**config.mk**
```make
export PLATFORM = asap7
export DESIGN_NAME = clk_sel_ctrl
export DESIGN_NICKNAME = d
export VERILOG_FILES = /design/src/rtl/clk_sel_pkg.sv /design/src/rtl/clk_sel_ctrl_tgl_sync.sv /design/src/rtl/clk_sel_ctrl.sv
export SDC_FILE = /design/constraint.sdc
export NUM_CORES = 1
export LEC_CHECK = 0
export BUFFER_PORTS_ARGS = -buffer_cell BUFx2_ASAP7_75t_R
export CORE_MARGIN = 1
export CORE_UTILIZATION = 45
export CORNER = TC
export CTS_CLUSTER_SIZE = 8
export DETAILED_ROUTE_END_ITERATION = 10
export MAX_ROUTING_LAYER = M5
export PLACE_DENSITY_LB_ADDON = 0.3
export SLEW_MARGIN = 20
export SYNTH_ARGS = -nofsm -noshare
export SYNTH_HDL_FRONTEND = slang
export SYNTH_HIERARCHICAL = 1
export SYNTH_MINIMUM_KEEP_SIZE = 0
export SYNTH_SLANG_ARGS = --single-unit
export TNS_END_PERCENT = 50
```
**constraint.sdc**
```tcl
# times in ps, capacitances in fF
create_clock -name clk -period 280 [get_ports clk]
set_input_delay 42 -clock clk [delete_from_list [all_inputs] [get_ports clk]]
set_output_delay 42 -clock clk [all_outputs]
set_load 0.5 [all_outputs]
```
**src/rtl/clk_sel_pkg.sv**
```systemverilog
// clk_sel_pkg: shared state encoding and select constants for the
// glitch-free clock mux sequencer.
package clk_sel_pkg;

    typedef enum logic [1:0] {
        IDLE   = 2'd0,
        CHECK  = 2'd1,
        SETTLE = 2'd2,
        DONE   = 2'd3
    } state_e;

    localparam logic SEL_CLK1 = 1'b1;
    localparam logic SEL_CLK2 = 1'b0;

endpackage

```
**src/rtl/clk_sel_ctrl_tgl_sync.sv**
```systemverilog
// tgl_sync: brings a divide-by-2 toggle from a foreign clock domain into
// the reference domain and flags each change as a one-cycle event.
module tgl_sync (
    input  logic clk,
    input  logic rst,
    input  logic tgl,
    output logic evt
);

    logic s1;
    logic s2;
    logic s3;

    always_ff @(posedge clk or posedge rst) begin
        if (rst) begin
            s1 <= 1'b0;
            s2 <= 1'b0;
            s3 <= 1'b0;
        end else begin
            s1 <= tgl;
            s2 <= s1;
            s3 <= s2;
        end
    end

    assign evt = s2 ^ s3;

endmodule

```
**src/rtl/clk_sel_ctrl.sv**
```systemverilog
// clk_sel_ctrl: arbitrates clock switch requests, proves the target clock
// is alive, moves the mux select and acknowledges after a settle window.
module clk_sel_ctrl
    import clk_sel_pkg::*;
#(
    parameter int   NREQ       = 2,
    parameter int   WIN_CYC    = 32,
    parameter int   ACT_MIN    = 4,
    parameter int   SETTLE_CYC = 16,
    parameter logic RST_SEL    = SEL_CLK1
) (
    input  logic            clk,
    input  logic            rst,
    input  logic [NREQ-1:0] req_valid,
    input  logic [NREQ-1:0] req_sel,
    output logic [NREQ-1:0] req_ack,
    output logic            req_err,
    input  logic            clk1_tgl,
    input  logic            clk2_tgl,
    output logic            sel,
    output logic            busy
);

    localparam int GW = (NREQ > 1) ? $clog2(NREQ) : 1;
    localparam int WW = $clog2(WIN_CYC + 1);
    localparam int SW = $clog2(SETTLE_CYC + 1);
    localparam int AW = $clog2(ACT_MIN + 1);

    state_e          state;
    state_e          state_nxt;
    logic [GW-1:0]   grant_q;
    logic [GW-1:0]   last_grant;
    logic            tgt_q;
    logic            err_q;
    logic [WW-1:0]   win_cnt;
    logic [SW-1:0]   set_cnt;
    logic [AW-1:0]   act_cnt;
    logic [AW-1:0]   act_nxt;

    logic            req_any;
    logic [GW-1:0]   gnt_idx;
    logic [GW-1:0]   idx;
    logic            tgt_in;
    logic            evt1;
    logic            evt2;
    logic            evt_t;
    logic            win_last;
    logic            set_last;
    logic            alive;

    tgl_sync u_sync1 (
        .clk (clk),
        .rst (rst),
        .tgl (clk1_tgl),
        .evt (evt1)
    );

    tgl_sync u_sync2 (
        .clk (clk),
        .rst (rst),
        .tgl (clk2_tgl),
        .evt (evt2)
    );

    // Round-robin search begins just after the last served requester.
    always_comb begin
        req_any = 1'b0;
        gnt_idx = last_grant;
        idx     = '0;
        for (int i = 1; i <= NREQ; i++) begin
            idx = GW'((int'(last_grant) + i) % NREQ);
            if (!req_any && req_valid[idx]) begin
                req_any = 1'b1;
                gnt_idx = idx;
            end
        end
    end

    assign tgt_in = req_sel[gnt_idx];

    always_comb begin
        evt_t = 1'b0;
        unique case (tgt_q)
            SEL_CLK1: evt_t = evt1;
            SEL_CLK2: evt_t = evt2;
            default:  evt_t = 1'b0;
        endcase
    end

    assign act_nxt  = (evt_t && act_cnt != AW'(ACT_MIN))
                    ? act_cnt + 1'b1 : act_cnt;
    assign alive    = (act_nxt == AW'(ACT_MIN));
    assign win_last = (win_cnt == WW'(WIN_CYC - 1));
    assign set_last = (set_cnt == SW'(SETTLE_CYC - 1));

    always_ff @(posedge clk or posedge rst) begin
        if (rst) begin
            state <= IDLE;
        end else begin
            state <= state_nxt;
        end
    end

    always_comb begin
        state_nxt = state;
        unique case (state)
            IDLE: begin
                if (req_any) begin
                    state_nxt = (tgt_in == sel) ? DONE : CHECK;
                end
            end
            CHECK: begin
                if (win_last) begin
                    state_nxt = alive ? SETTLE : DONE;
                end
            end
            SETTLE: begin
                if (set_last) begin
                    state_nxt = DONE;
                end
            end
            DONE:    state_nxt = IDLE;
            default: state_nxt = IDLE;
        endcase
    end

    always_comb begin
        busy    = (state != IDLE);
        req_ack = '0;
        req_err = 1'b0;
        if (state == DONE) begin
            req_ack[grant_q] = 1'b1;
            req_err          = err_q;
        end
    end

    // sel is only ever moved after the target has proven it toggles.
    always_ff @(posedge clk or posedge rst) begin
        if (rst) begin
            grant_q    <= '0;
            last_grant <= GW'(NREQ - 1);
            tgt_q      <= RST_SEL;
            err_q      <= 1'b0;
            win_cnt    <= '0;
            act_cnt    <= '0;
            set_cnt    <= '0;
            sel        <= RST_SEL;
        end else begin
            unique case (state)
                IDLE: begin
                    if (req_any) begin
                        grant_q <= gnt_idx;
                        tgt_q   <= tgt_in;
                        err_q   <= 1'b0;
                        win_cnt <= '0;
                        act_cnt <= '0;
                    end
                end
                CHECK: begin
                    win_cnt <= win_cnt + 1'b1;
                    act_cnt <= act_nxt;
                    if (win_last) begin
                        if (alive) begin
                            sel     <= tgt_q;
                            set_cnt <= '0;
                        end else begin
                            err_q <= 1'b1;
                        end
                    end
                end
                SETTLE: begin
                    set_cnt <= set_cnt + 1'b1;
                end
                DONE: begin
                    last_grant <= grant_q;
                end
                default: begin
                end
            endcase
        end
    end

endmodule
```
==> summary.txt, run 1 <==
Worst setup path
  • CP startpoint kind: register
  • Critical path's slowest cell: DFFASRHQNx1
  • Buf+Inv Stages, Crit Path: 0
  • Largest stage delay on the critical path: 75 ps
  • Worst Path Arrival: 313 ps
  • Setup CP Type: register to register
  • CP Capture Type: register
  • Max FO, Critical Path: 6
  • Crit path max-delay family: compound AO/OA/AOI/OAI gates
  • Critical Path, Cell by Cell: XOR2x1 -> AND2x4 -> AO21x2 -> AO32x1 -> AOI21x1 -> AO221x2
  • Req. time, crit path: 317 ps

Pwr
  • Sw Share: between 30 and 40%
  • Pleak: 0.0194 uW
  • Internal Power: ~140 uW
  • Comb pwr share: a little over a quarter
  • Worst VDD drop: about 2.8 mV
  • Sw Pwr: about 73 uW
  • Reg power frac: 44.7%
  • Tot Pwr: between 200 and 250 uW
  • Clock share of power: 28.0%
  • Pwr/cell area: 8440 nW/um2

Die
  • Die Area: just under 80 um2
  • Die height: 8.88 um
  • Die X: 8.88 um
  • Initial core utilization: between 40% and 50%
  • Total core area: 45.9 um2
  • I/O Pins: 13
  • FP Rows: 25

Global route
  • Total congestion overflow: 0
  • Largest net degree at the start of global routing: 16
  • First-pass GRT wire length: approximately 610 um
  • GRT Overall Usage: slightly below 8%
  • Vias in the first global route: ~1,400

CTS
  • Htree depth: 1
  • Resize count post-CTS: 0
  • Clock latency on the worst-skew pair: 52 ps
  • CTS tree: built
  • Num CTS Buffers: 3
  • CTS sink cnt: 27
  • Worst-case clock buffer depth: 2
  • Clock root cell: BUFx2
  • Clock Pin Slew Worst Setup and Hold Paths: 47 ps

Timing
  • RSZ-0062 raised after global routing: yes
  • WHS: 9.91 ps
  • Final Max Tran Viols: 0
  • Worst clock skew: 5.40 ps
  • Final setup viols: 0
  • Final min period: approximately 280 ps
  • Least-Margin Pin Slew: 124 ps
  • F_max: around 3600 MHz
  • Final hold violations: 0
  • Setup tns final: 0 ps
  • Tcrit/Tclk final: between 90 and 100%
  • Rel. slew slack: roughly 61%

Synthesis
  • Post-synthesis register bit count: 27
  • Post-synth top area share: 48.0%
  • Area leader, netlist: DFFASRHQNx1
  • Compound-Gate Fraction of Synth Area: 23.5%
  • Main combinational cell family by area after synthesis: compound AO/OA/AOI/OAI gates
  • XOR/XNOR Fraction of Synth Area: 1.64%
  • Post-synthesis simple-gate area fraction: 20.2%
  • Post-synth cell types: 29
  • Synth Instances: about 150
  • Avg Cell Area, Syn: ~0.14 um2
  • Largest cells by area after synthesis: DFFASRHQNx1 48%, AO21x1 6.6%, INVx1 4.5%, OA21x2 4.3%, NOR2x1 3.7%
  • Sequential share of the synthesized area: 48.0%
  • Yosys warning count: 34
  • Adder-cell share of the synthesized area: 0%
  • Cell Area, Synth: about 21 um2

Place
  • Placed inst area: 24.8 um2
  • Placer Congestion: 0.604
  • IO buf count: 12
  • Final HPWL DP: 274 um
  • DP Cell Count: approximately 240

Routing
  • Routed WL: 362 um
  • Initial DRC Count: 17
  • DRC: 0
  • Pre-antenna DRT Iters: 2
  • Routed Antenna Nets: 0
  • Vias per std cell: between 5 and 6
  • Routed WL per cell: 1.44 um
  • Total number of vias: 1,488

Final layout
  • Design Area, Final: 25.8 um2
  • Nets@finish: 210
  • Antenna cells: 0
  • Share of layout cells above drive strength 1: 28.4%
  • Area Growth Syn to Fin: 21.0%
  • Fin cells: about 250

Job
  • Max Cap Violations: 0

Run status
  • Status: complete, no violations

Hold path
  • HP Class: input port to register
[sequential cells by signal, indices dropped and copies added, names as in the netlist]
signal      count
win_cnt         6
set_cnt         5
act_cnt         3
state           2
err_q           1
grant_q         1
last_grant      1
sel             1
tgt_q           1
u_sync1/s1      1
u_sync1/s2      1
u_sync1/s3      1
u_sync2/s1      1
u_sync2/s2      1
u_sync2/s3      1
[cells by family (layout without fill, tap and decap cells)]
kind of cell	count (synthesis)	in the layout
other	3	27
xor gates and xnor gates	2	2
DFF	27	27
AOI/OAI and AO/OA	47	47
buffers and inverters	26	51
and+or+nand+nor	47	47
[area by class of cell]
| cell class | instances | area [um2] |
|---|---|---|
| fill | 238 | 20.1 |
| tie | 27 | 1.18 |
| clock buffer | 4 | 0.423 |
| sequential | 27 | 10.2 |
| tap | 50 | 1.46 |
| inverter | 25 | 1.17 |
| timing repair buffer | 22 | 1.66 |
| multi-input combinational | 96 | 9.67 |
[synthesized netlist by cell type (all sizes together)]
cell / n
AND4: 3
AO221: 1
OR2: 4
OA33: 1
OA21: 9
AND2: 8
OAI22: 1
AND3: 7
AOI22: 1
OAI21: 5
AO32: 5
XOR2: 2
TIEHI: 3
NAND2: 8
DFFASRHQN: 27
AO21: 17
OR4: 2
NOR2: 10
OR3: 5
OA211: 2
AOI21: 5
INV: 25
BUF: 1
[routing by layer]
| layer | routed length [um] | share of wire [%] | global-route usage [%] |
|---|---|---|---|
| M7 | 0 | 0 | - |
| M6 | 0 | 0 | - |
| M5 | 13 | 3.6 | 2.21 |
| M4 | 24 | 6.6 | 1.27 |
| M3 | 195 | 54 | 12.9 |
| M2 | 129 | 36 | 12.6 |
[power groups by stage]
stage                     Sequential, uW  Combinational (uW)  Clock (uW)
final                               97.2                59.5        60.8
after global routing                97.8                62.1        63.9
after CTS                           97.2                55.7        61.3
after detailed placement             100                53.9           0
after global placement              99.8                52.9           0
after floorplan                     98.9                47.3           0
[metrics by stage]
step | util [%] | setup slack, ps
after floorplan | - | 20.9
final | 56.2 | 4.34
after global routing | 56.2 | -3.48
after detailed placement | 53.9 | 9.95
after global placement | 53.9 | 12.5
after CTS | 55.6 | 0.358
[cell usage in the layout, fill, tap and decap left out]
cell	Yosys	routed
BUFx2	0	21
BUFx10	0	1
INVx1	22	22
DFFASRHQNx1	27	27
TIEHIx1	3	27
OAI21x1	5	5
OA21x2	9	9
NAND2x1	8	8
AO221x2	1	1
AND3x1	7	7
AO21x2	1	1
AND2x2	7	7
AOI21x1	5	5
AO21x1	16	16
AND2x4	1	1
NOR2x1	9	9
INVx2	1	1
AO32x1	5	5
INVx3	2	2
OR3x1	5	5
OA33x2	1	1
XOR2x1	2	2
AOI22x1	1	1
AND4x1	2	2
OR4x1	2	2
NOR2x2	1	1
OR2x2	4	4
AND4x2	1	1
OA211x2	2	2
BUFx3	0	4
OAI22x1	1	1
[repair_timing]
| action | CTS | global route |
|---|---|---|
| hold buffers | 5 | 1 |
| setup endpoints to repair | 0 | 3 |
| setup buffers | 0 | 2 |
| hold endpoints to repair | 8 | 6 |
[final timing paths]
| check | from | endpoint | slack (ps) | cells after the start |
|---|---|---|---|---|
| max | u_sync2/s2 | set_cnt[1] | 4 | 6 |
| min | req_valid[1] | grant_q | 10 | 2 |
| max reg2reg | u_sync2/s2 | set_cnt[1] | 4 | 6 |
| min reg2reg | u_sync2/s1 | u_sync2/s2 | 47 | 1 |
| max in group asynchronous | rst | win_cnt[0] | 154 | 5 |
| min in group asynchronous | rst | u_sync2/s1 | 17 | 4 |
Power figures use the tool's default switching activity.
==> inputs of run 2 (changes only) <==
--- a/config.mk
+++ b/config.mk
@@ -11,8 +11,9 @@
 export CORNER = TC
 export CTS_CLUSTER_SIZE = 8
 export DETAILED_ROUTE_END_ITERATION = 10
+export HOLD_SLACK_MARGIN = 15.0
 export MAX_ROUTING_LAYER = M5
-export PLACE_DENSITY_LB_ADDON = 0.3
+export PLACE_DENSITY = 0.69
 export SLEW_MARGIN = 20
 export SYNTH_ARGS = -nofsm -noshare
 export SYNTH_HDL_FRONTEND = slang
==> summary.txt, run 2 (synthesis results as in run 1) <==
Pwr
  • Sw Share: 35.8% (+2.2 points)
  • Pwr/cell area: 7880 nW/um2 (-6.5%)
  • Reg power frac: 47.2% (+2.5 points)
  • Sw Pwr: 73.5 uW (+0.62%)
  • Clock share of power: 23.4% (-4.6 points)
  • Worst VDD drop: 2.11 mV (-25%)
  • Pleak: 0.0197 uW (+1.8%)
  • Internal Power: 132 uW (-8.7%)
  • Comb pwr share: 29.4% (+2.0 points)

Global route
  • GRT Overall Usage: 7.62% (-0.17 points)
  • Largest net degree at the start of global routing: 17 (+1)
  • Total congestion overflow: 0 (unchanged)
  • First-pass GRT wire length: 602 um (-1.6%)
  • Vias in the first global route: 1,419 (+2.9%)

CTS
  • Num CTS Buffers: 3 (unchanged)
  • Clock latency on the worst-skew pair: 52 ps (about the same)
  • Clock root cell: BUFx2
  • Worst-case clock buffer depth: 2 (unchanged)
  • Resize count post-CTS: 0 (unchanged)
  • Htree depth: 1 (unchanged)
  • CTS sink cnt: 27 (unchanged)
  • Clock Pin Slew Worst Setup and Hold Paths: 48 ps (about the same)
  • CTS tree: built

Final layout
  • Largest Register: win_cnt
  • Fin cells: 256 (+2.0%)
  • Area Growth Syn to Fin: 22.2%
  • Antenna cells: 0 (unchanged)
  • Largest register FFs: 6 (unchanged)
  • Most frequent cells in the layout: 27 x DFFASRHQNx1, 27 x TIEHIx1, 25 x BUFx2
  • Top Registers: win_cnt (6), set_cnt (5), act_cnt (3)
  • Nets@finish: 215 (+2.4%)
  • Share of layout cells above drive strength 1: 30.1% (+1.7 points)

Worst setup path
  • Crit path max-delay family: compound AO/OA/AOI/OAI gates
  • Req. time, crit path: 316 ps (about the same)
  • Worst Path Arrival: 311 ps (-2 ps)
  • Setup CP Type: register to register
  • CP startpoint kind: register
  • Critical path's slowest cell: DFFASRHQNx1
  • Critical Path, Cell by Cell: XOR2x1 -> AND2x4 -> AO21x2 -> AO32x1 -> AOI21x1 -> AO221x2
  • Largest stage delay on the critical path: 75 ps (about the same)
  • Buf+Inv Stages, Crit Path: 0 (unchanged)
  • Max FO, Critical Path: 6 (unchanged)
  • CP Capture Type: register

Die
  • I/O Pins: 13 (unchanged)
  • Total core area: 45.9 um2 (unchanged)
  • Initial core utilization: 46.4% (unchanged)
  • FP Rows: 25 (unchanged)
  • Die X: 8.88 um (unchanged)
  • Die height: 8.88 um (unchanged)
  • Die Area: 78.9 um2 (unchanged)

Routing
  • Initial DRC Count: 24 (+7)
  • DRC: 0 (unchanged)
  • Vias per std cell: 5.86 (-1.2%)
  • M3 wire length: 185 um (-5.1%)
  • Pre-antenna DRT Iters: 3 (+1)
  • Routed WL per cell: 1.39 um (-3.6%)
  • Routed Antenna Nets: 0 (unchanged)
  • Total number of vias: 1,499 (+0.74%)
  • M4 wire length: 18 um (-25%)
  • WL M2: 139 um (+7.8%)
  • Routed WL: 356 um (-1.7%)

Hold path
  • HP Class: input port to async pin

Job
  • Max Cap Violations: 0 (unchanged)

Timing
  • Final Max Tran Viols: 0 (unchanged)
  • Rel. slew slack: 60.3% (-1.0 points)
  • F_max: 3640 MHz (+0.25%)
  • Least-Margin Pin Slew: 127 ps (+3.33 ps)
  • RSZ-0062 raised after global routing: yes
  • Tcrit/Tclk final: 98.2% (-0.24 points)
  • Final min period: 275 ps (-0.674 ps)
  • WHS: 16.5 ps (+6.63 ps)
  • Worst clock skew: 6.48 ps (+1.08 ps)
  • Final hold violations: 0 (unchanged)
  • Final setup viols: 0 (unchanged)
  • Setup tns final: 0 ps (unchanged)

Place
  • Placer Congestion: 0.593 (-1.9%)
  • DP Cell Count: 239 (unchanged)
  • IO buf count: 12 (unchanged)
  • Final HPWL DP: 272 um (-0.73%)

Run status
  • Status: complete, no violations
## run 2: final timing paths
path                       cells past startpoint    startpoint  slack [ps]          to
setup / recovery                               6    u_sync2/s2           5  set_cnt[1]
setup reg to reg                               6    u_sync2/s2           5  set_cnt[1]
max in group asynchronous                      4           rst         171  win_cnt[0]
min in group clk                               3  req_valid[0]          20       err_q
hold / removal                                 4           rst          17  u_sync2/s1
hold reg to reg                                1    u_sync2/s1          45  u_sync2/s2
## run 2: layout make-up
type                       instances  area, um2
tie                               27       1.18
clock inverter                     1     0.0875
clock buffer                       3      0.219
timing repair buffer              27       2.04
fill                             242       19.9
inverter                          25       1.17
tap                               50       1.46
multi-input combinational         96       9.67
sequential                        27       10.2
## run 2: worst register-to-register path, stage delays in order (launching register included)
cell	delay, ps
DFFASRHQNx1	75
XOR2x1	31
AND2x4	21
AO21x2	31
AO32x1	38
AOI21x1	25
AO221x2	37
## run 2: timing repair
action | CTS | global route
hold endpoints to repair | 18 | 0
endpoints found under the setup margin | 1 | 3
pin swaps | 2 | 3
hold buffers | 10 | 0
setup buffers | 1 | 2
## run 2: stage by stage
stage	cell area [um2]	power [uW]	utilization (%)	worst slack, ps
floorplan	22.4	146	-	20.9
global placement	24.8	153	53.9	11.5
detailed placement	24.8	154	53.9	8.79
CTS	25.9	206	56.3	2.64
global route	26.1	212	56.7	-0.175
finish	26.1	205	56.7	5.02
## run 2: power groups by stage
stage | combinational (uW) | clock (uW) | sequential [uW]
after floorplan | 47.3 | 0 | 98.9
after global placement | 53.0 | 0 | 99.9
after detailed placement | 54.0 | 0 | 99.9
after CTS | 59.5 | 49.5 | 96.8
after global routing | 62.6 | 52.6 | 97.2
final | 60.4 | 48.1 | 97.0
## run 2: per-layer routing
metal	vias to the layer above	part of all wire [%]	global-route usage (%)
M2	828	39	12.8
M6	0	0	-
M5	0	3.7	2.05
M4	13	5.1	1.06
M7	-	0	-
M3	65	52	12.4
M1	593	-	-
==> inputs of run 3 (changes only) <==
==> constraint.sdc (replaced) <==
# times in ps, capacitances in fF
create_clock -name clk -period 260 [get_ports clk]
set_input_delay 39 -clock clk [delete_from_list [all_inputs] [get_ports clk]]
set_output_delay 39 -clock clk [all_outputs]
set_load 0.5 [all_outputs]
==> summary.txt, run 3 (synthesis results as in run 1) <==
Run status
  • Status: complete, but fails checks
  • Violated checks: setup timing

Pwr
  • Pleak: 0.0221 uW (+12%)
  • Tot Pwr: 235 uW (+14%)
  • Pwr/cell area: 8630 nW/um2 (+9.5%)
  • Worst VDD drop: 3.20 mV (+52%)

Routing
  • Routed Antenna Nets: 0 (unchanged)
  • Routed WL: 366 um (+2.8%)
  • DRC: 0 (unchanged)
  • Max Used Layer: M5
  • Vias per std cell: 5.88 (+0.48%)
  • Initial DRC Count: 37 (+54%)
  • Pre-antenna DRT Iters: 3 (unchanged)
  • Routed WL per cell: 1.38 um (-1.1%)
  • Total number of vias: 1,565 (+4.4%)
  • M3 wire length: 191 um (+3.2%)
  • WL M2: 138 um (-0.72%)
  • M4 wire length: 23 um (+28%)

Die
  • Die height: 8.88 um (unchanged)
  • I/O Pins: 13 (unchanged)
  • Total core area: 45.9 um2 (unchanged)
  • Die X: 8.88 um (unchanged)
  • FP Rows: 25 (unchanged)
  • Die Area: 78.9 um2 (unchanged)
  • Initial core utilization: 46.4% (unchanged)

Final layout
  • Largest Register: win_cnt
  • Largest register FFs: 6 (unchanged)
  • Nets@finish: 225 (+4.7%)
  • Most frequent cells in the layout: 27 x DFFASRHQNx1, 27 x TIEHIx1, 26 x BUFx2
  • Antenna cells: 0 (unchanged)
  • Design Area, Final: 27.2 um2 (+4.3%)
  • Area Growth Syn to Fin: 27.5%
  • Top Registers: win_cnt (6), set_cnt (5), act_cnt (3)
  • Share of layout cells above drive strength 1: 33.3% (+3.2 points)
  • Layout fillers: 240 (-0.83%)

CTS
  • CTS sink cnt: 27 (unchanged)
  • Htree depth: 1 (unchanged)
  • Worst-case clock buffer depth: 2 (unchanged)
  • Clock latency on the worst-skew pair: 52 ps (about the same)
  • CTS tree: built
  • Clock root cell: BUFx2
  • Num CTS Buffers: 3 (unchanged)
  • Clock Pin Slew Worst Setup and Hold Paths: 46 ps (-2 ps)

Worst setup path
  • Worst Path Arrival: 302 ps (-9 ps)
  • Reg2reg start: u_sync2/s2
  • Setup CP Type: register to register
  • Max FO, Critical Path: 5 (-1)
  • CP startpoint kind: register
  • Critical Path Start: u_sync2/s2
  • Req. time, crit path: 295 ps (-21 ps)
  • CP Capture Type: register

Global route
  • Largest net degree at the start of global routing: 16 (-1)
  • GRT Overall Usage: 7.93% (+0.31 points)
  • Total congestion overflow: 0 (unchanged)
  • First-pass GRT wire length: 617 um (+2.5%)
  • Vias in the first global route: 1,431 (+0.85%)

Place
  • Placed inst area: 25.2 um2 (+1.8%)
  • Placer Congestion: 0.597 (+0.73%)
  • IO buf count: 12 (unchanged)
  • Final HPWL DP: 274 um (+0.99%)
  • Worst slack, placed: -3.95 ps (-12.7 ps)

Hold path
  • Hold path start: req_valid[0]
  • HP Class: input port to register

Timing
  • RSZ-0062 raised after global routing: yes
  • Final setup viols: 2 (+2)
  • Final min period: 267 ps (-7.60 ps)
  • Tcrit/Tclk final: 103% (+4.6 points)
  • Setup ws final: -7.39 ps (-12.4 ps)
  • Setup tns final: -8.80 ps (-8.80 ps)
  • F_max: 3740 MHz (+2.8%)
  • Final Max Tran Viols: 0 (unchanged)
  • Least-Margin Pin Slew: 124 ps (-2.81 ps)
  • Rel. slew slack: 61.2% (+0.88 points)
  • Final hold violations: 0 (unchanged)
  • Worst clock skew: 6.27 ps (-0.210 ps)

Job
  • Max Cap Violations: 0 (unchanged)
run 3: cell count changes in the layout (fill, tap and decap cells not counted), sizes merged:
| cell | delta |
|---|---|
| INV | -1 |
| BUF | +11 |
run 3: timing repair:
item | 4_1_cts | 5_1_grt
endpoints found under the setup margin | 9 | 9
setup buffers | 5 | 2
endpoints found under the hold margin | 18 | 6
gates resized for setup | 1 | 1
pin swaps | 5 | 6
hold buffers | 10 | 1
run 3: final timing paths:
check | endpoint | slack [ps] | cells past startpoint
hold / removal | err_q | 21 | 3
setup / recovery | set_cnt[1] | -7 | 6
min in group asynchronous | u_sync1/s2 | 31 | 5
hold reg to reg | u_sync1/s2 | 46 | 1
max in group asynchronous | win_cnt[1] | 138 | 5
setup reg to reg | set_cnt[1] | -7 | 6
run 3: final cells by class:
cell class	instances	area [um2]	share of cell area, %
Multi-Input combinational cell	96	9.75	35.9
Timing Repair Buffer	37	2.96	10.9
Clock buffer	4	0.423	1.56
Sequential cell	27	10.2	37.7
Tap cell	50	1.46	5.36
Tie cell	27	1.18	4.35
Inverter	25	1.17	4.29
run 3: power breakdown:
part / switching (uW) / total [uW] / internal [uW] / leakage [uW]
sequential: 9.41 / 105 / 95.2 / 0.00440
combinational: 32.0 / 66.1 / 34.1 / 0.0172
clock: 35.7 / 63.9 / 28.1 / 0.000512
run 3: per-layer routing:
metal  global-route usage [%]  vias to the layer above
M1                          -                      612
M2                       13.5                      872
M3                       12.7                       68
M4                       1.48                       13
M5                       1.94                        0
M6                          -                        0
M7                          -                        -
run 3: through the flow:
stage / hold slack, ps / util [%] / std cells
floorplan: 24.5 / - / 176
global placement: 44.6 / 54.9 / 244
detailed placement: 44.5 / 54.9 / 244
CTS: 15.0 / 58.4 / 263
global route: 17.4 / 59.2 / 266
finish: 21.3 / 59.2 / 266
run 3: worst max-delay path, stage by stage (launching register included):
cell and delay (ps):
DFFASRHQNx1 75, XOR2x1 31, AND2x4 21, AO21x2 27, AO32x1 35, AOI21x1 25, AO221x2 37
